===== src/rtl/collision_detect_if.sv =====
// Pixel-stream bus between the VGA scan/renderers and the collision detector,
// plus the detector's result signals fed back to the goose renderer and score logic.
interface collision_detect_if;
  logic [9:0] x;
  logic [9:0] y;
  logic       pix_en;
  logic       goose;
  logic       obstacle;
  logic       check_hit;
  logic [9:0] hit_x;
  logic [9:0] hit_y;
  logic       armed;

  modport master (
    output x, y, pix_en, goose, obstacle,
    input  check_hit, hit_x, hit_y, armed
  );

  modport slave (
    input  x, y, pix_en, goose, obstacle,
    output check_hit, hit_x, hit_y, armed
  );
endinterface


===== src/rtl/collision_detect.sv =====
// Per-pixel goose/obstacle collision detector: counts overlaps per frame after a
// grace period and latches a sticky hit with the first overlapping pixel's location.
module collision_detect #(
  parameter int H_ACTIVE      = 640,
  parameter int V_ACTIVE      = 480,
  parameter int HIT_THRESHOLD = 4,
  parameter int GRACE_FRAMES  = 60
) (
  input logic          clk,
  input logic          reset,
  collision_detect_if.slave pix
);

  typedef enum logic [1:0] {GRACE, ARMED, HIT} state_t;

  localparam logic [9:0]  H_LIM      = 10'(H_ACTIVE);
  localparam logic [9:0]  V_LIM      = 10'(V_ACTIVE);
  localparam logic [9:0]  H_LAST     = 10'(H_ACTIVE - 1);
  localparam logic [9:0]  V_LAST     = 10'(V_ACTIVE - 1);
  localparam logic [15:0] THRESH     = 16'(HIT_THRESHOLD);
  localparam logic [7:0]  GRACE_INIT = 8'(GRACE_FRAMES);
  localparam state_t      RESET_STATE = (GRACE_FRAMES == 0) ? ARMED : GRACE;
  localparam logic        RESET_ARMED = (GRACE_FRAMES == 0);

  state_t      state, state_n;
  logic [7:0]  grace_cnt, grace_cnt_n;
  logic [15:0] ovl_cnt, ovl_cnt_n, ovl_inc;
  logic [9:0]  first_x, first_y, first_x_n, first_y_n;
  logic [9:0]  hit_x_q, hit_y_q, hit_x_n, hit_y_n;
  logic        check_hit_q, armed_q;
  logic        sample, overlap, frame_end;

  always_comb begin
    sample    = pix.pix_en && (pix.x < H_LIM) && (pix.y < V_LIM);
    overlap   = sample && pix.goose && pix.obstacle;
    frame_end = pix.pix_en && (pix.x == H_LAST) && (pix.y == V_LAST);
    ovl_inc   = (ovl_cnt == 16'hFFFF) ? ovl_cnt : ovl_cnt + 16'd1;
  end

  // Next-state logic; an overlap on the frame-end pixel is folded into the count
  // before the threshold compare, and the per-frame count always clears at frame end.
  always_comb begin
    state_n     = state;
    grace_cnt_n = grace_cnt;
    ovl_cnt_n   = ovl_cnt;
    first_x_n   = first_x;
    first_y_n   = first_y;
    hit_x_n     = hit_x_q;
    hit_y_n     = hit_y_q;
    case (state)
      GRACE: begin
        if (frame_end) begin
          if (grace_cnt <= 8'd1) state_n = ARMED;
          else                   grace_cnt_n = grace_cnt - 8'd1;
        end
      end
      ARMED: begin
        if (overlap) begin
          ovl_cnt_n = ovl_inc;
          if (ovl_cnt == 16'd0) begin
            first_x_n = pix.x;
            first_y_n = pix.y;
          end
        end
        if (frame_end) begin
          if (ovl_cnt_n >= THRESH) begin
            state_n = HIT;
            hit_x_n = first_x_n;
            hit_y_n = first_y_n;
          end
          ovl_cnt_n = 16'd0;
          first_x_n = 10'd0;
          first_y_n = 10'd0;
        end
      end
      HIT: begin
        state_n = HIT;
      end
      default: begin
        state_n = RESET_STATE;
      end
    endcase
  end

  // Reset wins over any simultaneous frame end, including one that would hit.
  always_ff @(posedge clk) begin
    if (reset) begin
      state       <= RESET_STATE;
      grace_cnt   <= GRACE_INIT;
      ovl_cnt     <= 16'd0;
      first_x     <= 10'd0;
      first_y     <= 10'd0;
      hit_x_q     <= 10'd0;
      hit_y_q     <= 10'd0;
      check_hit_q <= 1'b0;
      armed_q     <= RESET_ARMED;
    end else begin
      state       <= state_n;
      grace_cnt   <= grace_cnt_n;
      ovl_cnt     <= ovl_cnt_n;
      first_x     <= first_x_n;
      first_y     <= first_y_n;
      hit_x_q     <= hit_x_n;
      hit_y_q     <= hit_y_n;
      check_hit_q <= (state_n == HIT);
      armed_q     <= (state_n == ARMED);
    end
  end

  assign pix.check_hit = check_hit_q;
  assign pix.hit_x     = hit_x_q;
  assign pix.hit_y     = hit_y_q;
  assign pix.armed     = armed_q;

endmodule


===== src/flat_wrapper.sv =====
// flat-port wrapper written by rule: the top's interface ports become plain ports
module collision_detect_flat 
#(
  parameter int H_ACTIVE      = 640,
  parameter int V_ACTIVE      = 480,
  parameter int HIT_THRESHOLD = 4,
  parameter int GRACE_FRAMES  = 60
)
  (clk, reset, pix_x, pix_y, pix_pix_en, pix_goose, pix_obstacle, pix_check_hit, pix_hit_x, pix_hit_y, pix_armed);
  collision_detect_if pix_i ();
  input logic clk;
  input logic reset;
  input wire logic [$bits(pix_i.x)-1:0] pix_x;
  input wire logic [$bits(pix_i.y)-1:0] pix_y;
  input wire logic [$bits(pix_i.pix_en)-1:0] pix_pix_en;
  input wire logic [$bits(pix_i.goose)-1:0] pix_goose;
  input wire logic [$bits(pix_i.obstacle)-1:0] pix_obstacle;
  output wire logic [$bits(pix_i.check_hit)-1:0] pix_check_hit;
  output wire logic [$bits(pix_i.hit_x)-1:0] pix_hit_x;
  output wire logic [$bits(pix_i.hit_y)-1:0] pix_hit_y;
  output wire logic [$bits(pix_i.armed)-1:0] pix_armed;
  assign pix_i.x = pix_x;
  assign pix_i.y = pix_y;
  assign pix_i.pix_en = pix_pix_en;
  assign pix_i.goose = pix_goose;
  assign pix_i.obstacle = pix_obstacle;
  assign pix_check_hit = pix_i.check_hit;
  assign pix_hit_x = pix_i.hit_x;
  assign pix_hit_y = pix_i.hit_y;
  assign pix_armed = pix_i.armed;
  collision_detect #(.H_ACTIVE(H_ACTIVE), .V_ACTIVE(V_ACTIVE), .HIT_THRESHOLD(HIT_THRESHOLD), .GRACE_FRAMES(GRACE_FRAMES)) u_core (.clk(clk), .reset(reset), .pix(pix_i));
endmodule

===== config.mk =====
export PLATFORM = ihp-sg13g2
export DESIGN_NAME = collision_detect_flat
export DESIGN_NICKNAME = d
export VERILOG_FILES = /design/src/rtl/collision_detect_if.sv /design/src/rtl/collision_detect.sv /design/src/flat_wrapper.sv
export SDC_FILE = /design/constraint.sdc
export NUM_CORES = 1
export LEC_CHECK = 0
export BUFFER_PORTS_ARGS = -buffer_cell sg13g2_buf_2
export CAP_MARGIN = 20
export CORE_MARGIN = 20
export CORE_UTILIZATION = 40
export CTS_CLUSTER_DIAMETER = 50
export DETAILED_ROUTE_END_ITERATION = 8
export PLACE_DENSITY_LB_ADDON = 0.15
export SETUP_SLACK_MARGIN = 0.5
export SYNTH_ARGS = -nofsm -noshare
export SYNTH_HDL_FRONTEND = slang
export SYNTH_SLANG_ARGS = --single-unit

===== constraint.sdc =====
create_clock -name clk -period 2.3 [get_ports clk]
set_clock_uncertainty 0.2 [all_clocks]
set_input_delay 0.115 -clock clk [delete_from_list [all_inputs] [get_ports clk]]
set_output_delay 0.115 -clock clk [all_outputs]
set_load 0.01 [all_outputs]

===== ihp-sg13g2_excerpts/config.mk =====
# Excerpt of ihp-sg13g2/config.mk
# The design's config.mk overrides what is set with ?=.
export DONT_USE_CELLS += \
sg13g2_lgcp_1 \
sg13g2_sighold \
sg13g2_slgcp_1 \
sg13g2_dfrbp_2
export IO_PLACER_V ?= Metal2
export IO_PLACER_H ?= Metal3
export CORE_MARGIN ?= 17.5
export PLACE_DENSITY ?= 0.65
export MIN_ROUTING_LAYER    ?= Metal2
export MAX_ROUTING_LAYER    ?= Metal5

===== ihp-sg13g2_excerpts/tech.lef =====
# Excerpt of ihp-sg13g2/lef/sg13g2_tech.lef
LAYER Metal2
  TYPE ROUTING ;
  DIRECTION VERTICAL ;
  PITCH 0.48 ;
  WIDTH 0.20 ;
END Metal2
LAYER Metal3
  TYPE ROUTING ;
  DIRECTION HORIZONTAL ;
  PITCH 0.42 ;
  WIDTH 0.20 ;
END Metal3
LAYER Metal4
  TYPE ROUTING ;
  DIRECTION VERTICAL ;
  PITCH 0.48 ;
  WIDTH 0.20 ;
END Metal4
LAYER Metal5
  TYPE ROUTING ;
  DIRECTION HORIZONTAL ;
  PITCH 0.42 ;
  WIDTH 0.20 ;
END Metal5
# Excerpt of ihp-sg13g2/lef/sg13g2_stdcell.lef
SITE CoreSite
  CLASS CORE ;
  SIZE 0.48 BY 3.78 ;
END CoreSite

===== ihp-sg13g2_excerpts/setRC.tcl =====
# Excerpt of ihp-sg13g2/setRC.tcl
# Resistance in kohm and capacitance in pF, per um of wire. Final timing uses extracted values instead.
set_layer_rc -layer Metal2 -resistance 2.53519E-03 -capacitance 1.69121E-04
set_layer_rc -layer Metal3 -resistance 1.54329E-03 -capacitance 1.82832E-04
set_layer_rc -layer Metal4 -resistance 6.31424E-04 -capacitance 1.66454E-04
set_layer_rc -layer Metal5 -resistance 6.84051E-04 -capacitance 8.57431E-05
set_wire_rc -signal -resistance 2.07259E-03 -capacitance 1.73072E-04
set_wire_rc -clock -resistance 2.48603E-03 -capacitance 1.44812E-04

===== ihp-sg13g2_excerpts/cells.lib =====
/* Excerpt of the cell library that the flow read, with its values unchanged. Cells: for some kinds
   of gate, the type with the most instances after synthesis of run 1. It also covers part of the
   worst setup path after synthesis of run 1. Delay tables are given for some arcs of that path, cut
   to the rows and columns near its slews and loads. Of an arc's conditions, only those that set its
   delay on the path are kept. The other tables are samples, cut to their first index points. Other
   cells, attributes and tables are omitted. */
/* ihp-sg13g2/lib/sg13g2_stdcell_typ_1p20V_25C.lib */
library (sg13g2_stdcell_typ_1p20V_25C) {
  delay_model : table_lookup;
  capacitive_load_unit (1,pf);
  leakage_power_unit : "1pW";
  time_unit : "1ns";
  voltage_unit : "1V";
  nom_temperature : 25;
  nom_voltage : 1.2;
  operating_conditions (sg13g2_stdcell_typ_1p20V_25C) {
    process : 1;
    temperature : 25;
    voltage : 1.2;
  }
  lu_table_template (TIMING_DELAY_7x7ds1) {
    variable_1 : input_net_transition;
    variable_2 : total_output_net_capacitance;
  }
  power_lut_template (passive_POWER_7x1ds1) {
    variable_1 : input_transition_time;
  }
  cell (sg13g2_a21oi_1) {
    area : 9.072;
    cell_leakage_power : 114.477;
    pin (Y) {
      direction : "output";
      function : "!((A1*A2)+B1)";
    }
    pin (A1) {
      direction : "input";
      capacitance : 0.00301392;
    }
    pin (A2) {
      direction : "input";
      capacitance : 0.00304949;
    }
    pin (B1) {
      direction : "input";
      capacitance : 0.00287829;
    }
  }
  cell (sg13g2_a221oi_1) {
    area : 14.5152;
    pin (Y) {
      direction : "output";
      function : "!((A1*A2)+(B1*B2)+C1)";
      timing () {
        related_pin : "A2";
        timing_sense : negative_unate;
        timing_type : combinational;
        when : "(A1 * B1 * !B2 * !C1)";
        cell_rise (TIMING_DELAY_7x7ds1) {
          index_1 ("0.0186, 0.0966, 0.174");
          index_2 ("0.001, 0.0234");
          values ( \
            "0.118621, 0.318279", \
            "0.148888, 0.349803", \
            "0.16945, 0.373222" \
          );
        }
      }
    }
    pin (A1) {
      direction : "input";
      capacitance : 0.00296655;
    }
    pin (A2) {
      direction : "input";
      capacitance : 0.00300247;
    }
    pin (B1) {
      direction : "input";
      capacitance : 0.00292453;
    }
    pin (B2) {
      direction : "input";
      capacitance : 0.00302059;
    }
    pin (C1) {
      direction : "input";
      capacitance : 0.0028559;
    }
  }
  cell (sg13g2_and2_1) {
    area : 9.072;
    pin (X) {
      direction : "output";
      function : "(A*B)";
      timing () {
        related_pin : "B";
        timing_sense : positive_unate;
        timing_type : combinational;
        cell_rise (TIMING_DELAY_7x7ds1) {
          index_1 ("0.0966, 0.174, 0.3294");
          index_2 ("0.001, 0.0234, 0.039");
          values ( \
            "0.101782, 0.171414, 0.21506", \
            "0.12286, 0.19369, 0.237393", \
            "0.153264, 0.226618, 0.270243" \
          );
        }
      }
    }
    pin (A) {
      direction : "input";
      capacitance : 0.00254256;
    }
    pin (B) {
      direction : "input";
      capacitance : 0.00253612;
    }
  }
  cell (sg13g2_buf_8) {
    area : 23.5872;
    pin (X) {
      direction : "output";
      function : "A";
      timing () {
        related_pin : "A";
        timing_sense : positive_unate;
        timing_type : combinational;
        cell_rise (TIMING_DELAY_7x7ds1) {
          index_1 ("0.0186, 0.0966, 0.174");
          index_2 ("0.001, 0.1872");
          values ( \
            "0.0558704, 0.128711", \
            "0.0936785, 0.167695", \
            "0.118276, 0.194256" \
          );
        }
      }
    }
    pin (A) {
      direction : "input";
      capacitance : 0.00856578;
    }
  }
  cell (sg13g2_dfrbpq_1) {
    area : 48.9888;
    cell_leakage_power : 510.516;
    pin (Q) {
      direction : "output";
      function : "IQ";
      timing () {
        related_pin : "CLK";
        timing_sense : non_unate;
        timing_type : rising_edge;
        cell_rise (TIMING_DELAY_7x7ds1) {
          index_1 ("0.0186, 0.0966");
          index_2 ("0.001, 0.0234, 0.039");
          values ( \
            "0.156312, 0.221556, 0.264872", \
            "0.193883, 0.259702, 0.303134" \
          );
        }
      }
    }
    pin (CLK) {
      direction : "input";
      capacitance : 0.00276968;
      internal_power () {
        rise_power (passive_POWER_7x1ds1) {
          index_1 ("0.0186, 0.0966");
          values ( \
            "0.0110468, 0.0106605" \
          );
        }
      }
    }
    pin (D) {
      direction : "input";
      capacitance : 0.00141962;
    }
    pin (RESET_B) {
      direction : "input";
      capacitance : 0.00508666;
    }
    ff (IQ,IQN) {
      clear : "RESET_B'";
      clocked_on : "CLK";
      next_state : "D";
    }
  }
  cell (sg13g2_mux2_1) {
    area : 18.144;
    pin (X) {
      direction : "output";
      function : "(!S*A0)+(S*A1)";
      timing () {
        related_pin : "S";
        timing_sense : negative_unate;
        timing_type : combinational;
        when : "(A0 * !A1)";
        cell_fall (TIMING_DELAY_7x7ds1) {
          index_1 ("0.0186, 0.0966");
          index_2 ("0.001, 0.0234");
          values ( \
            "0.138607, 0.204684", \
            "0.171992, 0.237997" \
          );
        }
      }
    }
    pin (A0) {
      direction : "input";
      capacitance : 0.00278055;
    }
    pin (A1) {
      direction : "input";
      capacitance : 0.00288461;
    }
    pin (S) {
      direction : "input";
      capacitance : 0.00505031;
    }
  }
  cell (sg13g2_nand2_1) {
    area : 7.2576;
    cell_leakage_power : 81.2456;
    pin (Y) {
      direction : "output";
      function : "!(A*B)";
    }
    pin (A) {
      direction : "input";
      capacitance : 0.00288593;
    }
    pin (B) {
      direction : "input";
      capacitance : 0.00297812;
    }
  }
  cell (sg13g2_nand4_1) {
    area : 10.8864;
    pin (Y) {
      direction : "output";
      function : "!(A*B*C*D)";
      timing () {
        related_pin : "D";
        timing_sense : negative_unate;
        timing_type : combinational;
        cell_fall (TIMING_DELAY_7x7ds1) {
          index_1 ("0.0966, 0.174");
          index_2 ("0.001, 0.0234, 0.039");
          values ( \
            "0.108794, 0.289985, 0.412895", \
            "0.1265, 0.313436, 0.436884" \
          );
        }
      }
    }
    pin (A) {
      direction : "input";
      capacitance : 0.00287103;
    }
    pin (B) {
      direction : "input";
      capacitance : 0.00301034;
    }
    pin (C) {
      direction : "input";
      capacitance : 0.00302907;
    }
    pin (D) {
      direction : "input";
      capacitance : 0.00299934;
    }
  }
  cell (sg13g2_nor2_1) {
    area : 7.2576;
    cell_leakage_power : 82.9235;
    pin (Y) {
      direction : "output";
      function : "!(A+B)";
      timing () {
        related_pin : "A";
        timing_sense : negative_unate;
        timing_type : combinational;
        cell_rise (TIMING_DELAY_7x7ds1) {
          index_1 ("0.0186, 0.0966, 0.174");
          index_2 ("0.001, 0.0234, 0.039");
          values ( \
            "0.0419479, 0.172917, 0.262696", \
            "0.0656106, 0.20404, 0.294121", \
            "0.078468, 0.231196, 0.322426" \
          );
        }
      }
    }
    pin (A) {
      direction : "input";
      capacitance : 0.00304068;
    }
    pin (B) {
      direction : "input";
      capacitance : 0.00291906;
    }
  }
}

# Yosys cells after proc, flatten, opt, wreduce, memory -nomap -nowiden
# Cells that the tools add are included.
# word_totals
reg_bits	68
input_bits	25
out_inout_bits	22
word_cells	48
# op_classes
add_sub_neg	2
order_cmp	4
eq_ne	7
muxes	15
bitwise_logic	1
reduce_logical	10
# ops
operator	count
16-bit 2-to-1 mux	4
10-bit 2-to-1 mux	6
16-bit by 1-bit adder with 16-bit output (second input constant)	1
16-bit == test (second input constant)	1
16-bit by 3-bit greater-or-equal comparator with 1-bit output (second input constant)	1
16-bit logical NOT	1
10-bit == test (second input constant)	1
10-bit by 9-bit == test with 1-bit output (second input constant)	1
10-bit < comparator (second input constant)	1
10-bit by 9-bit < comparator with 1-bit output (second input constant)	1
8-bit by 1-bit <= comparator with 1-bit output (second input constant)	1
2-bit 2-to-1 mux	4
8-bit by 1-bit subtractor with 8-bit output (second input constant)	1
1-bit logical AND	6
2-bit one-hot mux with 3 select lines	1
3-bit AND reduction	2
2-bit by 1-bit == test with 1-bit output (second input constant)	2
2-bit == test (second input constant)	2
2-bit logical NOT	1
1-bit NOT	1

# Longest topological paths before layout
# Gate-level depths: netlist of run 1.
# depth
word_depth	12
depth_mapped	10
mapped_depth_nobuf	7

# Least setup slack after synthesis of run 1
# Ideal clock, no wire load.
# synth_path
path_kind	reg2reg
from	register u_core.ovl_cnt[7]
to	register u_core.hit_x_q[7], in the netlist u_core.pix.hit_x[7]
setup_time_ns	0.122
arrival_time_ns	1.509
t_required_ns	1.978
path_slack_ns	0.469
stages_incl_launch_ff	9
n_path_buf	1
synth_period_minus_slack_ns	1.831
cell_sequence	dfrbpq_1 > nand4_1 > nor2_1 > and2_1 > nand4_1 > a221oi_1 > a21o_2 > buf_8 > mux2_1
# synth_between
elab_chain_cells	6
elab_cells_between_ends	10
cone_classes	add/sub: 1; order compare: 1; eq/ne: 1; mux: 5; reduce/logical: 2
# synth_rtl
element	line_no	source
from (decl)	collision_detect.sv:27	logic [15:0] ovl_cnt, ovl_cnt_n, ovl_inc;
from (signal assigned)	collision_detect.sv:100	ovl_cnt <= ovl_cnt_n;
16-bit by 1-bit adder with 16-bit output or 16-bit == test (tied branches)	collision_detect.sv:37	ovl_inc = (ovl_cnt == 16'hFFFF) ? ovl_cnt : ovl_cnt + 16'd1;
16-bit 2-to-1 mux	collision_detect.sv:37	
16-bit 2-to-1 mux	collision_detect.sv:58	if (overlap) begin
16-bit 2-to-1 mux	collision_detect.sv:50	case (state)
16-bit by 3-bit greater-or-equal comparator with 1-bit output	collision_detect.sv:66	if (ovl_cnt_n >= THRESH) begin
3-bit AND reduction (no line)	n/a	
to (signal assigned)	collision_detect.sv:103	hit_x_q <= hit_x_n;
to (decl)	collision_detect.sv:29	logic [9:0] hit_x_q, hit_y_q, hit_x_n, hit_y_n;
# Parallel ways exist; a longest one is shown, timed or not. The select of a mux whose other input is x is not followed.
# A chain may end at the register's enable or synchronous reset.

# Worst setup path after layout of run 1
# layout_path
from	register u_core.ovl_cnt[1]
to	register u_core.ovl_cnt[0]
# layout_between
elab_chain_cells	5
# layout_rtl
element	line_no	source
16-bit == test	collision_detect.sv:37	
16-bit 2-to-1 mux	collision_detect.sv:37	
16-bit 2-to-1 mux	collision_detect.sv:58	
16-bit 2-to-1 mux	collision_detect.sv:50	
16-bit 2-to-1 mux	collision_detect.sv:65	if (frame_end) begin
# No other way between the ends. The select of a mux whose other input is x is not followed.

# Cells and area after synthesis of run 1, for the excerpt's cell types
# synth_cell_usage
lib_cell	count	area_um2
dfrbpq_1	66	3233.3
a21oi_1	50	453.6
nor2_1	39	283.0
nand2_1	32	232.2
mux2_1	19	344.7
nand4_1	14	152.4
and2_1	11	99.8
a221oi_1	5	72.6
buf_8	2	47.2
other types (24)	179	1721.1
total	417	6639.9

# Cell delays on the worst setup path before layout of run 1
# Ideal clock, no wire load.
# synth_launch
path_kind	reg2reg
launch_clock_arrival_ns	0.0000
# synth_arcs
lib_cell	pins	edge_in_out	in_slew_ns	output_load_pF	cell_delay_ns
dfrbpq_1	CLK to Q	rise to rise	0.0000	0.0252	0.2174
nand4_1	D to Y	rise to fall	0.1102	0.0081	0.1699
nor2_1	A to Y	fall to rise	0.1302	0.0224	0.2095
and2_1	B to X	rise to rise	0.2066	0.0092	0.1555
nand4_1	C to Y	rise to fall	0.0543	0.0060	0.1311
a221oi_1	A2 to Y	fall to rise	0.1257	0.0058	0.2004
a21o_2	A1 to X	rise to rise	0.1447	0.0225	0.1780
buf_8	A to X	rise to rise	0.0648	0.0510	0.0980
mux2_1	S to X	rise to fall	0.0403	0.0014	0.1492
# synth_path_end
arrival_time_ns	1.5088
t_required_ns	1.9782
path_slack_ns	0.4694

==> impl_metrics.env, run 1 <==
export IMPL_drv_fanout=1
export IMPL_fillers=944
export IMPL_yosys_top_cells_count="dfrbpq_1, a21oi_1, nor2_1"
export IMPL_power_frac_seq=0.611
export IMPL_path_cells="and2_2, nand3_1, buf_1, buf_1, buf_1, buf_1, buf_1, buf_1, buf_1, buf_1, buf_1, buf_1, buf_1, buf_1, o21ai_1, a21oi_1, nor3_1"
export IMPL_numCtsBuffers=17
export IMPL_hpwl_um=10100
export IMPL_arrival_ps=1860
export IMPL_drv_slew=0
export IMPL_start_util=0.414
export IMPL_drive_gt1_frac=0.160
export IMPL_synth_simple_area_share=0.271
export IMPL_drt_iter0_drc=151
export IMPL_synth_xor_xnor_area_share=0.0131
export IMPL_p_per_area_mw_per_mm2=289
export IMPL_cpMostUsedCell="buf_1"
export IMPL_yosysMostFrequentCell="dfrbpq_1"
export IMPL_die_h_um=169
export IMPL_gp_congestion=0.495
export IMPL_path_buf_inv=12
export IMPL_setup_viol=0
export IMPL_taps=0
export IMPL_max_slew_margin=0.831
export IMPL_io_buffers=46
export IMPL_antenna_found_initial=0
export IMPL_num_vias=3479
export IMPL_rsz0062_at_grt="true"
export IMPL_synth_compound_area_frac=0.130
export IMPL_wl_metal3_um=5890
export IMPL_clock_latency_ps=330
export IMPL_grt_util_all_layers=0.0680
export IMPL_grt_pass1_wl_um=22200
export IMPL_pwr_share_clk=0.354
export IMPL_antennaDiodeCount=0
export IMPL_post_route_drc_count=0
export IMPL_clk_pin_slew_worst_paths_ps=30
export IMPL_yosys_cell_types_count=33
export IMPL_first_global_vias=3576
export IMPL_synthMuxAreaShare=0.0549
export IMPL_worst_hold_path_num_cells=6
export IMPL_finalSetupTns_ps=0
export IMPL_area_delta_synth_final_pct=31.5
export IMPL_cp_end_kind="register"
export IMPL_overflow=0
export IMPL_crit_cells=17
export IMPL_cap_violations=0
export IMPL_netlist_area_sq_mm=0.00664
export IMPL_p_int_mw=2.12
export IMPL_place_ws_ps=176
export IMPL_final_hold_violation_count=0
export IMPL_dieWidth_um=169
export IMPL_ant_nets=0
export IMPL_critPathTopFamily="buffers and inverters"
export IMPL_max_freq_ghz=0.536
export IMPL_cts_tree="built"
export IMPL_synth_comb_area_leader="simple AND/OR/NAND/NOR gates"
export IMPL_critPathMaxStageDelay_ps=200
export IMPL_reg2regPathDepth=17
export IMPL_routed_wl_um=13900
export IMPL_ys_warn_count=1
export IMPL_cts_root_buf="buf_4"
export IMPL_yosys_area_top_type="dfrbpq_1"
export IMPL_grt_max_degree=17
export IMPL_top_layer="Metal4"
export IMPL_wl_metal4_um=483
export IMPL_clock_path_buffers=2
export IMPL_core_sq_mm=0.0160
export IMPL_drt_wirelength_per_cell_um=22.5
export IMPL_cts_sinks=66
export IMPL_timing_final_ws_setup_ps=434
export IMPL_die_area_sq_mm=0.0285
export IMPL_cp_slowest_cell="dfrbpq_2"
export IMPL_period_needed_ps=1870
export IMPL_ys_top_cells_by_area="dfrbpq_1, a21oi_1, mux2_1"
export IMPL_p_sw_frac=0.158
export IMPL_violations="fanout limit"
export IMPL_cts_max_level=4
export IMPL_ioPinCount=47
export IMPL_worst_pin_slew_ps=423
export IMPL_hold_class="in -> reg"
export IMPL_synthCells=417
export IMPL_ys_seq_elements=66
export IMPL_irDropWorstVdd_v=0.00284
export IMPL_crit_type="reg -> reg"
export IMPL_ys_flop_type="dfrbpq_1"
export IMPL_combPwrFrac=0.034
export IMPL_fin_crit_sh=0.811
export IMPL_path_max_fanout=4
export IMPL_rows=33
export IMPL_synth_top_cell_area_share=0.487
export IMPL_leakage_nw=496
export IMPL_avgSynthCellArea_sq_um=15.9
export IMPL_start_kind="register"
export IMPL_dr_pass1_iters=4
export IMPL_avgViaCountPerCell=5.62
export IMPL_cp_required_ps=2300
export IMPL_power_switching_uw=399
export IMPL_ys_seq_area_frac=0.487
export IMPL_wl_metal2_um=7530
export IMPL_nets=632
export IMPL_status="finished with violations"
flip-flops by register name, summed over array words and instances (netlist names):
name,count
u_core.state,1
u_core.ovl_cnt,16
u_core.first_x,10
u_core.pix.hit_x,10
u_core.pix.hit_y,10
u_core.pix.armed,1
u_core.grace_cnt,8
u_core.first_y,10
layout make-up:
type	count	area [sq um]	area share
clock buffers	17	392	0.0449
clock inverters	14	76.2	0.00873
inverters	8	43.5	0.00499
multi-input cells	314	3160	0.361
flip-flops and latches	66	3250	0.372
tie cells	66	479	0.0549
repair buffers	134	1340	0.153
kinds of logic (layout without fill, tap and decap cells):
logic type	after synthesis	after routing
and+or+nand+nor	201	201
buffers and inverters	36	173
other	1	66
muxes	20	20
DFF	66	66
xor gates and xnor gates	6	6
AOI/OAI and AO/OA	87	87
cell usage in the layout, fill, tap and decap left out, types with 2 or more instances in the layout:
cell type      Yosys  routed
a221oi_1           5       5
a22oi_1           21      21
nor2b_1           28      28
or2_1              6       6
nor4_2             0       2
and2_1            11       9
nand2b_1          27      27
nand3_1            5       5
nand4_1           14      14
inv_1              8      22
xnor2_1            4       4
or3_1              5       5
and2_2             0       2
or3_2              2       2
nor2_2             0       2
dfrbpq_2           0       9
xor2_1             2       2
nor3_1            17      17
nor4_1             7       5
buf_8              2      21
buf_2              1      55
or4_1              2       2
mux2_1            19      19
and3_1             3       2
tiehi              1      66
dfrbpq_1          66      57
nor2_1            39      37
dlygate4sd3_1      0      20
a21oi_1           50      50
buf_1             25      54
a21o_1             2       2
nand2_1           32      31
o21ai_1            8       8
worst reg2reg max path, stage delays in order (launching register included):
cell and delay [ps]:
dfrbpq_2 200, and2_2 110, nand3_1 140, buf_1 110
buf_1 60, buf_1 60, buf_1 70, buf_1 60
buf_1 60, buf_1 60, buf_1 60, buf_1 60
buf_1 70, buf_1 60, buf_1 70, o21ai_1 100
a21oi_1 90, nor3_1 90
power groups by stage:
stage / Combinational (mW) / Sequential (mW) / Clock [mW]
2_1_floorplan: 0.0326 / 1.56 / 0
3_3_place_gp: 0.0629 / 1.56 / 0
3_5_place_dp: 0.0628 / 1.56 / 0
4_1_cts: 0.0829 / 1.54 / 0.922
5_1_grt: 0.0949 / 1.54 / 0.970
6_report: 0.0863 / 1.54 / 0.894
path summary, 6_finish.rpt:
path / from / end / slack [ps]
setup / recovery: u_core.ovl_cnt[1]$_SDFFE_PP0P_ / u_core.ovl_cnt[0]$_SDFFE_PP0P_ / 430
hold reg to reg: u_core.first_y[9]$_SDFFE_PP0P_ / u_core.first_y[9]$_SDFFE_PP0P_ / 80
hold / removal: pix_x[7] / u_core.grace_cnt[0]$_SDFFE_PP0P_ / 40
setup reg to reg: u_core.ovl_cnt[1]$_SDFFE_PP0P_ / u_core.ovl_cnt[0]$_SDFFE_PP0P_ / 430
routing by layer:
layer	vias up	track usage
Metal5	-	0
Metal2	1568	0.175
Metal3	79	0.105
Metal4	0	0.000643
Metal1	1832	-
timing repair:
| action | 4_1_cts | 5_1_grt |
|---|---|---|
| cloned | 0 | 0 |
| pin swaps | 8 | 12 |
| setup endpoints to repair | 29 | 44 |
| setup buffers | 20 | 10 |
| hold buffers | 20 | 0 |
| resized for setup | 18 | 12 |
| hold endpoints to repair | 39 | 0 |
through the flow:
step	instances	area, sq um	hold slack [ps]	util	power, mW
2_1_floorplan	482	7120	29.3	-	1.59
3_3_place_gp	538	7590	67.0	0.473	1.62
3_5_place_dp	538	7590	69.5	0.473	1.62
4_1_cts	609	8610	17.8	0.536	2.55
5_1_grt	619	8730	37.1	0.544	2.61
6_report	619	8730	38.2	0.544	2.52
No activity file was read; power rests on OpenSTA's default activity.
==> inputs of run 2 (changes only) <==
==> constraint.sdc (replaced) <==
create_clock -name clk -period 1.75 [get_ports clk]
set_clock_uncertainty 0.2 [all_clocks]
set_input_delay 0.0875 -clock clk [delete_from_list [all_inputs] [get_ports clk]]
set_output_delay 0.0875 -clock clk [all_outputs]
set_load 0.01 [all_outputs]
==> impl_metrics.env, run 2 (synthesis results as in run 1) <==
export IMPL_critPathMaxStageDelay_ps=230
export IMPL_antennaDiodeCount=0
export IMPL_cts_sinks=66
export IMPL_start_kind="register"
export IMPL_hold_class="in -> reg"
export IMPL_path_buf_inv=4
export IMPL_drv_fanout=1
export IMPL_period_needed_ps=1940
export IMPL_grt_util_all_layers=0.0720
export IMPL_drt_iter0_drc=215
export IMPL_cts_root_buf="buf_4"
export IMPL_num_vias=3797
export IMPL_rows=33
export IMPL_cpMostUsedCell="buf_1"
export IMPL_fillers=873
export IMPL_dieWidth_um=169
export IMPL_finalCoreUtilization=0.596
export IMPL_path_max_fanout=8
export IMPL_drt_wirelength_per_cell_um=21.8
export IMPL_gp_congestion=0.534
export IMPL_regMostFlops="u_core.ovl_cnt"
export IMPL_nets=696
export IMPL_drv_slew=0
export IMPL_critPathTopFamily="compound AO/OA/AOI/OAI gates"
export IMPL_cp_required_ps=1770
export IMPL_io_buffers=46
export IMPL_status="finished with violations"
export IMPL_die_area_sq_mm=0.0285
export IMPL_setup_viol=24
export IMPL_overflow=0
export IMPL_first_global_vias=3831
export IMPL_irDropWorstVdd_v=0.00525
export IMPL_ant_nets=0
export IMPL_max_slew_margin=0.896
export IMPL_taps=0
export IMPL_ctsHoldBuffers=20
export IMPL_whs_ps=-11.2
export IMPL_clock_latency_ps=340
export IMPL_numCtsBuffers=17
export IMPL_cap_violations=0
export IMPL_cts_tree="built"
export IMPL_cp_end_kind="register"
export IMPL_die_h_um=169
export IMPL_finalPower_mw=3.33
export IMPL_crit_type="reg -> reg"
export IMPL_arrival_ps=1960
export IMPL_timing_final_ws_setup_ps=-191
export IMPL_layout_common_cells="buf_1, tiehi, buf_2"
export IMPL_mostFrequentLayoutCell="buf_1"
export IMPL_antenna_found_initial=0
export IMPL_path_cells="nand4_1, buf_1, buf_1, buf_1, or2_1, o21ai_1, nand4_1, a221oi_1, a21o_2, buf_8, mux2_2"
export IMPL_grt_max_degree=17
export IMPL_wl_metal4_um=541
export IMPL_wl_metal3_um=6540
export IMPL_post_route_drc_count=0
export IMPL_core_sq_mm=0.0160
export IMPL_max_freq_ghz=0.515
export IMPL_hpwl_um=10600
export IMPL_routed_wl_um=14900
export IMPL_area_delta_synth_final_pct=44.0
export IMPL_wl_metal2_um=7790
export IMPL_p_per_area_mw_per_mm2=348
export IMPL_fin_crit_sh=1.11
export IMPL_ioPinCount=47
export IMPL_drive_gt1_frac=0.228
export IMPL_grt_pass1_wl_um=23500
export IMPL_largest_reg_flops=16
export IMPL_start_util=0.414
export IMPL_cts_max_level=4
export IMPL_top_layer="Metal4"
export IMPL_avgViaCountPerCell=5.56
export IMPL_cp_slowest_cell="nand4_1"
export IMPL_clk_pin_slew_worst_paths_ps=30
export IMPL_clock_path_buffers=2
export IMPL_final_hold_violation_count=2
export IMPL_worst_pin_slew_ps=261
export IMPL_dr_pass1_iters=4
export IMPL_finalSetupTns_ps=-4100
export IMPL_rsz0062_at_grt="true"
export IMPL_leakage_nw=459
export IMPL_violations="hold timing, fanout limit, setup timing"
run 2: cell type report:
class | instances | area, sq um | share of cell area
inverters | 8 | 43.5 | 0.00455
multi-input cells | 314 | 3370 | 0.352
clock buffers | 17 | 392 | 0.0410
repair buffers | 198 | 1960 | 0.205
clock inverters | 14 | 76.2 | 0.00797
tie cells | 66 | 479 | 0.0501
flip-flops and latches | 66 | 3250 | 0.340
run 2: power by group:
| group | total (mW) | switching (mW) | internal, mW |
|---|---|---|---|
| registers | 2.03 | 0.0000000478 | 2.03 |
| logic | 0.123 | 0.0652 | 0.0577 |
| clock network | 1.18 | 0.468 | 0.713 |
| total | 3.33 | 0.533 | 2.80 |
run 2: what timing repair did:
item,4_1_cts,5_1_grt
setup endpoints to repair,63,65
endpoints found under the hold margin,43,2
gates resized for setup,41,19
setup buffers,34,8
pin swaps,47,27
gates cloned,0,0
run 2: per-stage QoR:
step,hold WS (ps),setup WS [ps],instances,area [sq um]
floorplan,1.82,-8.84,482,7280
finish,-11.2,-191,683,9570
global route,-18.7,-285,683,9570
detailed placement,71.3,-205,590,8170
global placement,65.2,-158,590,8170
CTS,-26.9,-51.8,675,9410
run 2: final timing paths:
kind	startpoint	to	slack [ps]	cells past startpoint
worst max-delay path	u_core.ovl_cnt[11]$_SDFFE_PP0P_	u_core.pix.hit_x[1]$_SDFFE_PP0P_	-190	11
worst min-delay path	pix_obstacle	u_core.ovl_cnt[2]$_SDFFE_PP0P_	-10	6
worst max register to register	u_core.ovl_cnt[11]$_SDFFE_PP0P_	u_core.pix.hit_x[1]$_SDFFE_PP0P_	-190	11
worst min register to register	u_core.first_y[9]$_SDFFE_PP0P_	u_core.first_y[9]$_SDFFE_PP0P_	80	2
run 2: tightest hold or removal path, stage by stage:
cell	delay [ps]
buf_2	60
nand4_1	50
buf_4	100
nor2_1	80
nand3_1	50
a221oi_1	60
run 2: metal layers:
metal	global-route usage	up-vias
Metal5	0	-
Metal1	-	1966
Metal2	0.178	1730
Metal3	0.116	101
Metal4	0.000803	0
